--- config.mk ---
export PLATFORM = asap7
export DESIGN_NAME = fp_mul_arbiter_flat
export DESIGN_NICKNAME = d
export VERILOG_FILES = /design/src/rtl/fp_mul_pkg.sv /design/src/rtl/fp_mul_arbiter_if.sv /design/src/rtl/fp_mul_core.sv /design/src/rtl/fp_mul_arbiter.sv /design/src/flat_wrapper.sv
export SDC_FILE = /design/constraint.sdc
export NUM_CORES = 2
export LEC_CHECK = 0
export BUFFER_PORTS_ARGS = -buffer_cell BUFx4_ASAP7_75t_R
export CAP_MARGIN = 0
export CELL_PAD_IN_SITES_DETAIL_PLACEMENT = 0
export CELL_PAD_IN_SITES_GLOBAL_PLACEMENT = 1
export CORE_MARGIN = 3
export CORE_UTILIZATION = 45
export CORNER = BC
export CTS_CLUSTER_DIAMETER = 10
export DETAILED_ROUTE_END_ITERATION = 6
export GPL_TIMING_DRIVEN = 1
export MAX_ROUTING_LAYER = M5
export PLACE_DENSITY_LB_ADDON = 0.1
export SYNTH_ARGS = -nofsm -noshare
export SYNTH_HDL_FRONTEND = slang
export SYNTH_SLANG_ARGS = --single-unit
--- constraint.sdc ---
# times in ps, capacitances in fF
create_clock -name clk_i -period 2730 [get_ports clk_i]
set_input_delay 546 -clock clk_i [delete_from_list [all_inputs] [get_ports clk_i]]
set_output_delay 546 -clock clk_i [all_outputs]
set_load 2 [all_outputs]
--- src/rtl/fp_mul_pkg.sv ---
// Shared types and constants for the FP multiplier arbiter and its combinational core.
package fp_mul_pkg;

  typedef enum logic [1:0] {IDLE, EXEC, RESP} state_e;

  localparam int          EXP_BIAS = 127;
  localparam int          EXP_MAX  = 255;
  localparam logic [31:0] QNAN     = 32'h7FC0_0000;

  localparam int INV  = 3;
  localparam int OVF  = 2;
  localparam int UNF  = 1;
  localparam int ZERO = 0;

  typedef struct packed {
    logic              sign;
    logic signed [9:0] exp_raw;
    logic [22:0]       mant;
    logic              a_zero;
    logic              b_zero;
    logic              a_inf;
    logic              b_inf;
  } core_out_t;

endpackage

--- src/rtl/fp_mul_arbiter_if.sv ---
// Request/response channels between the FP ALU issue logic and the shared multiplier.
interface fp_mul_arbiter_if;
  logic        req0_valid;
  logic [31:0] req0_a;
  logic [31:0] req0_b;
  logic        req0_ready;
  logic        req1_valid;
  logic [31:0] req1_a;
  logic [31:0] req1_b;
  logic        req1_ready;
  logic        rsp_valid;
  logic        rsp_id;
  logic [31:0] rsp_data;
  logic [3:0]  rsp_flags;
  logic        rsp_ready;

  modport master (
    output req0_valid, req0_a, req0_b, req1_valid, req1_a, req1_b, rsp_ready,
    input  req0_ready, req1_ready, rsp_valid, rsp_id, rsp_data, rsp_flags
  );

  modport slave (
    input  req0_valid, req0_a, req0_b, req1_valid, req1_a, req1_b, rsp_ready,
    output req0_ready, req1_ready, rsp_valid, rsp_id, rsp_data, rsp_flags
  );
endinterface

--- src/rtl/fp_mul_core.sv ---
// Combinational binary32 multiply core: sign, raw exponent, truncated mantissa and
// operand classification. Special-case priority is resolved by the caller.
module fp_mul_core
  import fp_mul_pkg::*;
(
  input  logic [31:0] a_i,
  input  logic [31:0] b_i,
  output core_out_t   res_o
);

  logic [7:0]  ea;
  logic [7:0]  eb;
  logic [47:0] prod;
  logic [9:0]  esum;
  logic        unused_lsbs;

  assign ea   = a_i[30:23];
  assign eb   = b_i[30:23];
  assign prod = {24'd0, 1'b1, a_i[22:0]} * {24'd0, 1'b1, b_i[22:0]};

  // 10 bits covers -127..384 without wrap
  assign esum = {2'b00, ea} + {2'b00, eb} - 10'(EXP_BIAS) + {9'd0, prod[47]};

  // truncation: bits below the kept mantissa are dropped
  assign unused_lsbs = ^prod[22:0];

  assign res_o.sign    = a_i[31] ^ b_i[31];
  assign res_o.exp_raw = $signed(esum);
  assign res_o.mant    = prod[47] ? prod[46:24] : prod[45:23];
  assign res_o.a_zero  = (ea == 8'd0);
  assign res_o.b_zero  = (eb == 8'd0);
  assign res_o.a_inf   = (ea == 8'(EXP_MAX));
  assign res_o.b_inf   = (eb == 8'(EXP_MAX));

endmodule

--- src/rtl/fp_mul_arbiter.sv ---
// Round-robin two-port arbiter and IDLE/EXEC/RESP sequencer around the shared FP multiply core.
module fp_mul_arbiter
  import fp_mul_pkg::*;
(
  input  logic                    clk_i,
  input  logic                    rst_i,
  fp_mul_arbiter_if.slave         bus,
  output logic                    busy_o
);

  state_e      state_q;
  logic        last_grant_q;
  logic [31:0] op_a_q;
  logic [31:0] op_b_q;
  logic        op_id_q;
  logic        rsp_valid_q;
  logic [31:0] rsp_data_q;
  logic [3:0]  rsp_flags_q;

  logic        grant_valid;
  logic        grant;
  logic        idle_ok;
  core_out_t   core;
  logic [31:0] res_data_d;
  logic [3:0]  res_flags_d;

  assign grant_valid = bus.req0_valid | bus.req1_valid;
  // on a tie the requester that did not win last time goes next
  assign grant       = (bus.req0_valid & bus.req1_valid) ? ~last_grant_q : bus.req1_valid;
  assign idle_ok     = (state_q == IDLE) & ~rst_i;

  assign bus.req0_ready = idle_ok & grant_valid & ~grant;
  assign bus.req1_ready = idle_ok & grant_valid & grant;
  assign bus.rsp_valid  = rsp_valid_q;
  assign bus.rsp_id     = op_id_q;
  assign bus.rsp_data   = rsp_data_q;
  assign bus.rsp_flags  = rsp_flags_q;
  assign busy_o         = (state_q != IDLE) & ~rst_i;

  fp_mul_core u_core (
    .a_i   (op_a_q),
    .b_i   (op_b_q),
    .res_o (core)
  );

  always_comb begin
    res_data_d  = {core.sign, core.exp_raw[7:0], core.mant};
    res_flags_d = 4'b0000;
    if ((core.a_zero & core.b_inf) | (core.a_inf & core.b_zero)) begin
      res_data_d       = QNAN;
      res_flags_d[INV] = 1'b1;
    end else if (core.a_inf | core.b_inf) begin
      res_data_d       = {core.sign, 8'hFF, 23'd0};
      res_flags_d[OVF] = 1'b1;
    end else if (core.a_zero | core.b_zero) begin
      res_data_d        = {core.sign, 31'd0};
      res_flags_d[ZERO] = 1'b1;
    end else if (core.exp_raw >= $signed(10'(EXP_MAX))) begin
      res_data_d       = {core.sign, 8'hFF, 23'd0};
      res_flags_d[OVF] = 1'b1;
    end else if (core.exp_raw <= $signed(10'd0)) begin
      res_data_d        = {core.sign, 31'd0};
      res_flags_d[UNF]  = 1'b1;
      res_flags_d[ZERO] = 1'b1;
    end
  end

  always_ff @(posedge clk_i) begin
    if (rst_i) begin
      state_q      <= IDLE;
      last_grant_q <= 1'b1;
      op_a_q       <= 32'd0;
      op_b_q       <= 32'd0;
      op_id_q      <= 1'b0;
      rsp_valid_q  <= 1'b0;
      rsp_data_q   <= 32'd0;
      rsp_flags_q  <= 4'd0;
    end else begin
      case (state_q)
        IDLE: begin
          if (grant_valid) begin
            op_a_q       <= grant ? bus.req1_a : bus.req0_a;
            op_b_q       <= grant ? bus.req1_b : bus.req0_b;
            op_id_q      <= grant;
            last_grant_q <= grant;
            state_q      <= EXEC;
          end
        end
        EXEC: begin
          rsp_data_q  <= res_data_d;
          rsp_flags_q <= res_flags_d;
          rsp_valid_q <= 1'b1;
          state_q     <= RESP;
        end
        RESP: begin
          if (bus.rsp_ready) begin
            rsp_valid_q <= 1'b0;
            state_q     <= IDLE;
          end
        end
        default: state_q <= IDLE;
      endcase
    end
  end

endmodule

--- src/flat_wrapper.sv ---
// flat-port wrapper written by rule: the top's interface ports become plain ports
module fp_mul_arbiter_flat import fp_mul_pkg::*;
  (clk_i, rst_i, busy_o, bus_req0_valid, bus_req0_a, bus_req0_b, bus_req1_valid, bus_req1_a, bus_req1_b, bus_rsp_ready, bus_req0_ready, bus_req1_ready, bus_rsp_valid, bus_rsp_id, bus_rsp_data, bus_rsp_flags);
  fp_mul_arbiter_if bus_i ();
  input  logic clk_i;
  input  logic rst_i;
  output logic busy_o;
  input wire logic [$bits(bus_i.req0_valid)-1:0] bus_req0_valid;
  input wire logic [$bits(bus_i.req0_a)-1:0] bus_req0_a;
  input wire logic [$bits(bus_i.req0_b)-1:0] bus_req0_b;
  input wire logic [$bits(bus_i.req1_valid)-1:0] bus_req1_valid;
  input wire logic [$bits(bus_i.req1_a)-1:0] bus_req1_a;
  input wire logic [$bits(bus_i.req1_b)-1:0] bus_req1_b;
  input wire logic [$bits(bus_i.rsp_ready)-1:0] bus_rsp_ready;
  output wire logic [$bits(bus_i.req0_ready)-1:0] bus_req0_ready;
  output wire logic [$bits(bus_i.req1_ready)-1:0] bus_req1_ready;
  output wire logic [$bits(bus_i.rsp_valid)-1:0] bus_rsp_valid;
  output wire logic [$bits(bus_i.rsp_id)-1:0] bus_rsp_id;
  output wire logic [$bits(bus_i.rsp_data)-1:0] bus_rsp_data;
  output wire logic [$bits(bus_i.rsp_flags)-1:0] bus_rsp_flags;
  assign bus_i.req0_valid = bus_req0_valid;
  assign bus_i.req0_a = bus_req0_a;
  assign bus_i.req0_b = bus_req0_b;
  assign bus_i.req1_valid = bus_req1_valid;
  assign bus_i.req1_a = bus_req1_a;
  assign bus_i.req1_b = bus_req1_b;
  assign bus_i.rsp_ready = bus_rsp_ready;
  assign bus_req0_ready = bus_i.req0_ready;
  assign bus_req1_ready = bus_i.req1_ready;
  assign bus_rsp_valid = bus_i.rsp_valid;
  assign bus_rsp_id = bus_i.rsp_id;
  assign bus_rsp_data = bus_i.rsp_data;
  assign bus_rsp_flags = bus_i.rsp_flags;
  fp_mul_arbiter u_core (.clk_i(clk_i), .rst_i(rst_i), .bus(bus_i), .busy_o(busy_o));
endmodule
# Word level (Yosys, flattened, before mapping)
# Index checks and enable logic that the tools add are counted.
# word_totals
ram_bits,0
mem_bits_ro,0
reg_bits,105
inputBits,133
mem_count,0
out_inout_bits,41
latch_bits,0
# op_classes
mux,23
order_cmp,2
add_sub_neg,3
n_reduce_logical,8
n_eq_ne,6
div,0
n_mul,1
shifts,0
n_bitwise,16
# ops
cell,count
2-to-1 mux 31 bit,4
2-to-1 mux 32 bit,3
multiplier 24 x 24 -> 48 bit,1
2-to-1 mux 23 bit,1
"equality test 8 bit, second input constant",2
zero test 8 bit,2
2-to-1 mux 2 bit,6
adder 10 x 1 -> 10 bit,1
">= comparator 10 x 9 -> 1 bit, second input constant",1
"<= comparator 10 x 1 -> 1 bit, second input constant",1
"subtractor 9 x 7 -> 10 bit, second input constant",1
adder 8 x 8 -> 9 bit,1
bitwise AND 1 bit,8
2-to-1 mux 1 bit,6
one-hot mux 2 bit (3 select lines),1
AND reduction 2 bit,3
bitwise OR 1 bit,4
nonzero test 2 bit,2
2-to-1 mux 3 bit,1
inverter 1 bit,3
"equality test 2 x 1 -> 1 bit, second input constant",1
"equality test 2 bit, second input constant",1
zero test 2 bit,1
"inequality test 2 x 1 -> 1 bit, second input constant",1
other kinds (3),3

# Longest topological paths before layout
# logic_depth
depth_word,9
mapped_depth,49

# By module
# Synthesis repeated with hierarchy kept, for this count alone.
# hier_totals
cells_unflattened,3263
hier_area_um2,349.760
# modules_own_cells
module,area_each_um2,cells_per_inst,instances
fp_mul_core,269.745,2611,1
fp_mul_arbiter,80.015,652,1

# Worst setup path after synthesis
# OpenSTA, ideal clock, no wires.
# synth_timing
path_kind,input port to output port
start,in bus_req0_valid
end,out bus_req0_ready
setup_slack_ps,1561.7
path_stages,5
arrival_time_ps,622.3
required_time_ps,2184.0
path_cell_list,INVx1 OA21x2 BUFx2 OR3x1 INVx1
# synth_between
elab_chain_cells,4
word_cells_on_any_way,6
classes_between,mux (1); bitwise (5)
# synth_lines
item,line,text
"start, declared",flat_wrapper.sv:8,input wire logic [$bits(bus_i.req0_valid)-1:0] bus_req0_valid;
bitwise AND 1 bit,fp_mul_arbiter.sv:29,assign grant = (bus.req0_valid & bus.req1_valid) ? ~last_grant_q : bus.req1_valid;
2-to-1 mux 1 bit,fp_mul_arbiter.sv:29,
inverter 1 bit,fp_mul_arbiter.sv:32,assign bus.req0_ready = idle_ok & grant_valid & ~grant;
bitwise AND 1 bit *,fp_mul_arbiter.sv:32,
"end, declared",flat_wrapper.sv:15,output wire logic [$bits(bus_i.req0_ready)-1:0] bus_req0_ready;
# Every way passes the cells marked *; elsewhere a longest branch is shown, timed or not.

# Final worst setup path
# Ends and elaborated chain as after synthesis.

==> run metrics <==
RSZ-0062 raised after global routing false; cts-stage hold buffer count 0; vias in the first global route 23,596; CTS Buf Count 9; Worst Tran Pin Value 259 ps; Hold Worst Slack 35.3 ps; CTS root buffer BUFx8; WP buf/inv 4; top-count cell post-synth INVx1; grt ovf 0; CTS resizes 0; WL/cell 2.33 um; syn avg cell area 0.107 um^2; fin nets 3,807; max-slew violation total from the final report 0; Crit. End Element primary output; reg2reg start u_core.op_a_q[8]; core area 750 um^2; Initial DRT Pass Iterations 6; f_max 794 MHz; Worst slew margin 19.0%; TNS Setup 0 ps; area leader, netlist FAx1; Worst Hold Launch u_core.bus.rsp_data[10]; commonest cells in the synthesized netlist INVx1, NOR2x1, FAx1; Site Rows 101; Crit. Startpoint bus_req0_valid; Post-Syn Instances 3,181; number of clock sinks 105; Die W 33.5 um; synthesis-to-finish area growth 5.09%; setup slack at placement 1469 ps; via count 23,344; Data arrival, critical path 714 ps; Hold Vio Cnt, Final 0; Worst-path clk slew 17 ps; Filler Cells Inserted 4,401; postcts setup bufs 0; CP peak stage delay 67 ps; fin util 47.8%; Tot GR Track Use 11.5%; worst-path maximum fanout 66; Overall Power 1120 uW; fraction of layout cells with a size suffix above 1 27.4%; Main synth FF type DFFHQNx1; Worst EP required 2184 ps; status finished, final reports clean; CP max-delay cell OA21x2; die area 1120 um^2; Synth Register Bits 105; Worst path top cell family by delay compound AO/OA/AOI/OAI gates; PwrDens 3120 nW/um^2; Synthesized Nets 3,781; fin crit share 46.1%; Hold Path Class reg -> reg; kind of critical path in -> out; Tmin final 1260 ps; Skew-Pair Late Insertion Delay 50 ps; post-synth top area share 27.9%; Port Buf Inserts 173; hpwl dp 6.43 mm; initial core utilization 45.5%; die height 33.5 um; Routed Antenna Nets 0; GP Congestion 0.641; max-cap violations 0; Max VDD drop 3.43 mV; synth warn 1; Post-Syn Area 341 um^2; final wirelength 8.08 mm; library cells used by synthesis 49; dominant cells by area after synthesis FAx1, NOR2x1, INVx1; n_diodes 0; Leak 0.253 uW; htree depth 3; Vias/cell 6.74; number of remaining DRC errors 0; Clock Path Buffers 2; crit path launch type primary input; first-pass GRT wire length 12.7 mm; Top-Level Pins 174; sequential fraction of the synthesis area 8.98%; # setup viols final 0; Final WS setup 1470 ps; CTS tree done; asr flop ratio synth 0%; cell chain of the critical path BUFx4 -> INVx1 -> OA21x2 -> OR3x1 -> INVx1 -> BUFx4; first-iteration detailed-routing DRC count 544; largest net degree at the start of global routing 130; Worst Skew 5.35 ps
==> cell type report <==
| cell class | instances | area [um^2] | share of cell area [%] |
|---|---|---|---|
| Multi-Input combinational cell | 2041 | 259 | 72.3 |
| Inverter | 839 | 36.7 | 10.2 |
| Sequential cell | 105 | 30.6 | 8.54 |
| Timing Repair Buffer | 211 | 21.2 | 5.90 |
| Tap cell | 253 | 7.38 | 2.06 |
| Clock inverter | 7 | 1.84 | 0.513 |
| Clock buffer | 9 | 1.57 | 0.439 |
==> flip-flops by register name, indices dropped and copies added, names as in the netlist <==
register              count
u_core.last_grant_q       1
u_core.op_b_q            32
u_core.bus.rsp_id         1
u_core.op_a_q            32
u_core.bus.rsp_valid      1
u_core.bus.rsp_data      32
u_core.state_q            2
u_core.bus.rsp_flags      4
==> layer usage <==
layer,global-route usage [%],part of all wire [%],routed length (um),vias to the layer above
M1,-,-,-,8352
M2,18.9,36,2890,13827
M3,19.1,52,4210,1006
M4,2.29,8.0,643,159
M5,2.51,4.2,338,0
M6,-,0,0,0
M7,-,0,0,-
==> where the power goes <==
group | internal [uW] | switching (uW)
registers | 72.4 | 23.3
clock network | 18.4 | 27.6
logic | 466 | 511
total | 557 | 561
==> per-stage QoR <==
stage / instance area (um^2) / instances
2_1_floorplan: 341 / 3181
3_3_place_gp: 355 / 3448
3_5_place_dp: 355 / 3448
4_1_cts: 358 / 3464
5_1_grt: 358 / 3465
6_report: 358 / 3465
==> cells in the final DEF, fill, tap and decap left out, types with 10 or more instances in the layout <==
master    netlist  layout
AND2x2        129     129
AND3x1         24      24
AO21x1        129     129
AOI21x1        21      21
BUFx3           3      36
BUFx4           0     173
DFFHQNx1      105     105
FAx1          467     467
INVx1         839     839
MAJx2          52      52
NAND2x1        98      98
NOR2x1        492     492
OA211x2        76      76
OA21x2         44      44
OAI21x1        10      10
OAI22x1        25      25
OR2x2         145     145
OR3x1          47      47
OR4x1          20      20
OR5x1          10      10
XNOR2x2       124     124
XOR2x2         69      69
==> worst register-to-register path, delay by kind of cell, from the launching register on <==
kind,cells,stage delay (ps)
compound gates,13,278
buf+inv,9,117
simple gates,12,312
fa+ha+maj,9,332
flops,1,133
xor+xnor,1,34
==> cell families after synthesis <==
group / after synthesis / share of synthesized area [%]
XOR/XNOR: 198 / 9.33
AO/OA/AOI/OAI: 339 / 11.0
flip-flops: 105 / 8.98
AND/OR/NAND/NOR: 985 / 25.7
adder cells (fa/ha/maj): 519 / 29.9
buffers and inverters: 1035 / 15.0
==> path summary, 6_finish.rpt <==
| kind | depth (start not counted) | slack (ps) | endpoint |
|---|---|---|---|
| hold reg to reg | 1 | 35 | u_core.bus.rsp_data[10] |
| hold / removal | 1 | 35 | u_core.bus.rsp_data[10] |
| setup / recovery | 6 | 1470 | bus_req0_ready |
| setup reg to reg | 44 | 1519 | u_core.bus.rsp_data[3] |
Note: power is estimated with default switching activity, not from simulation.
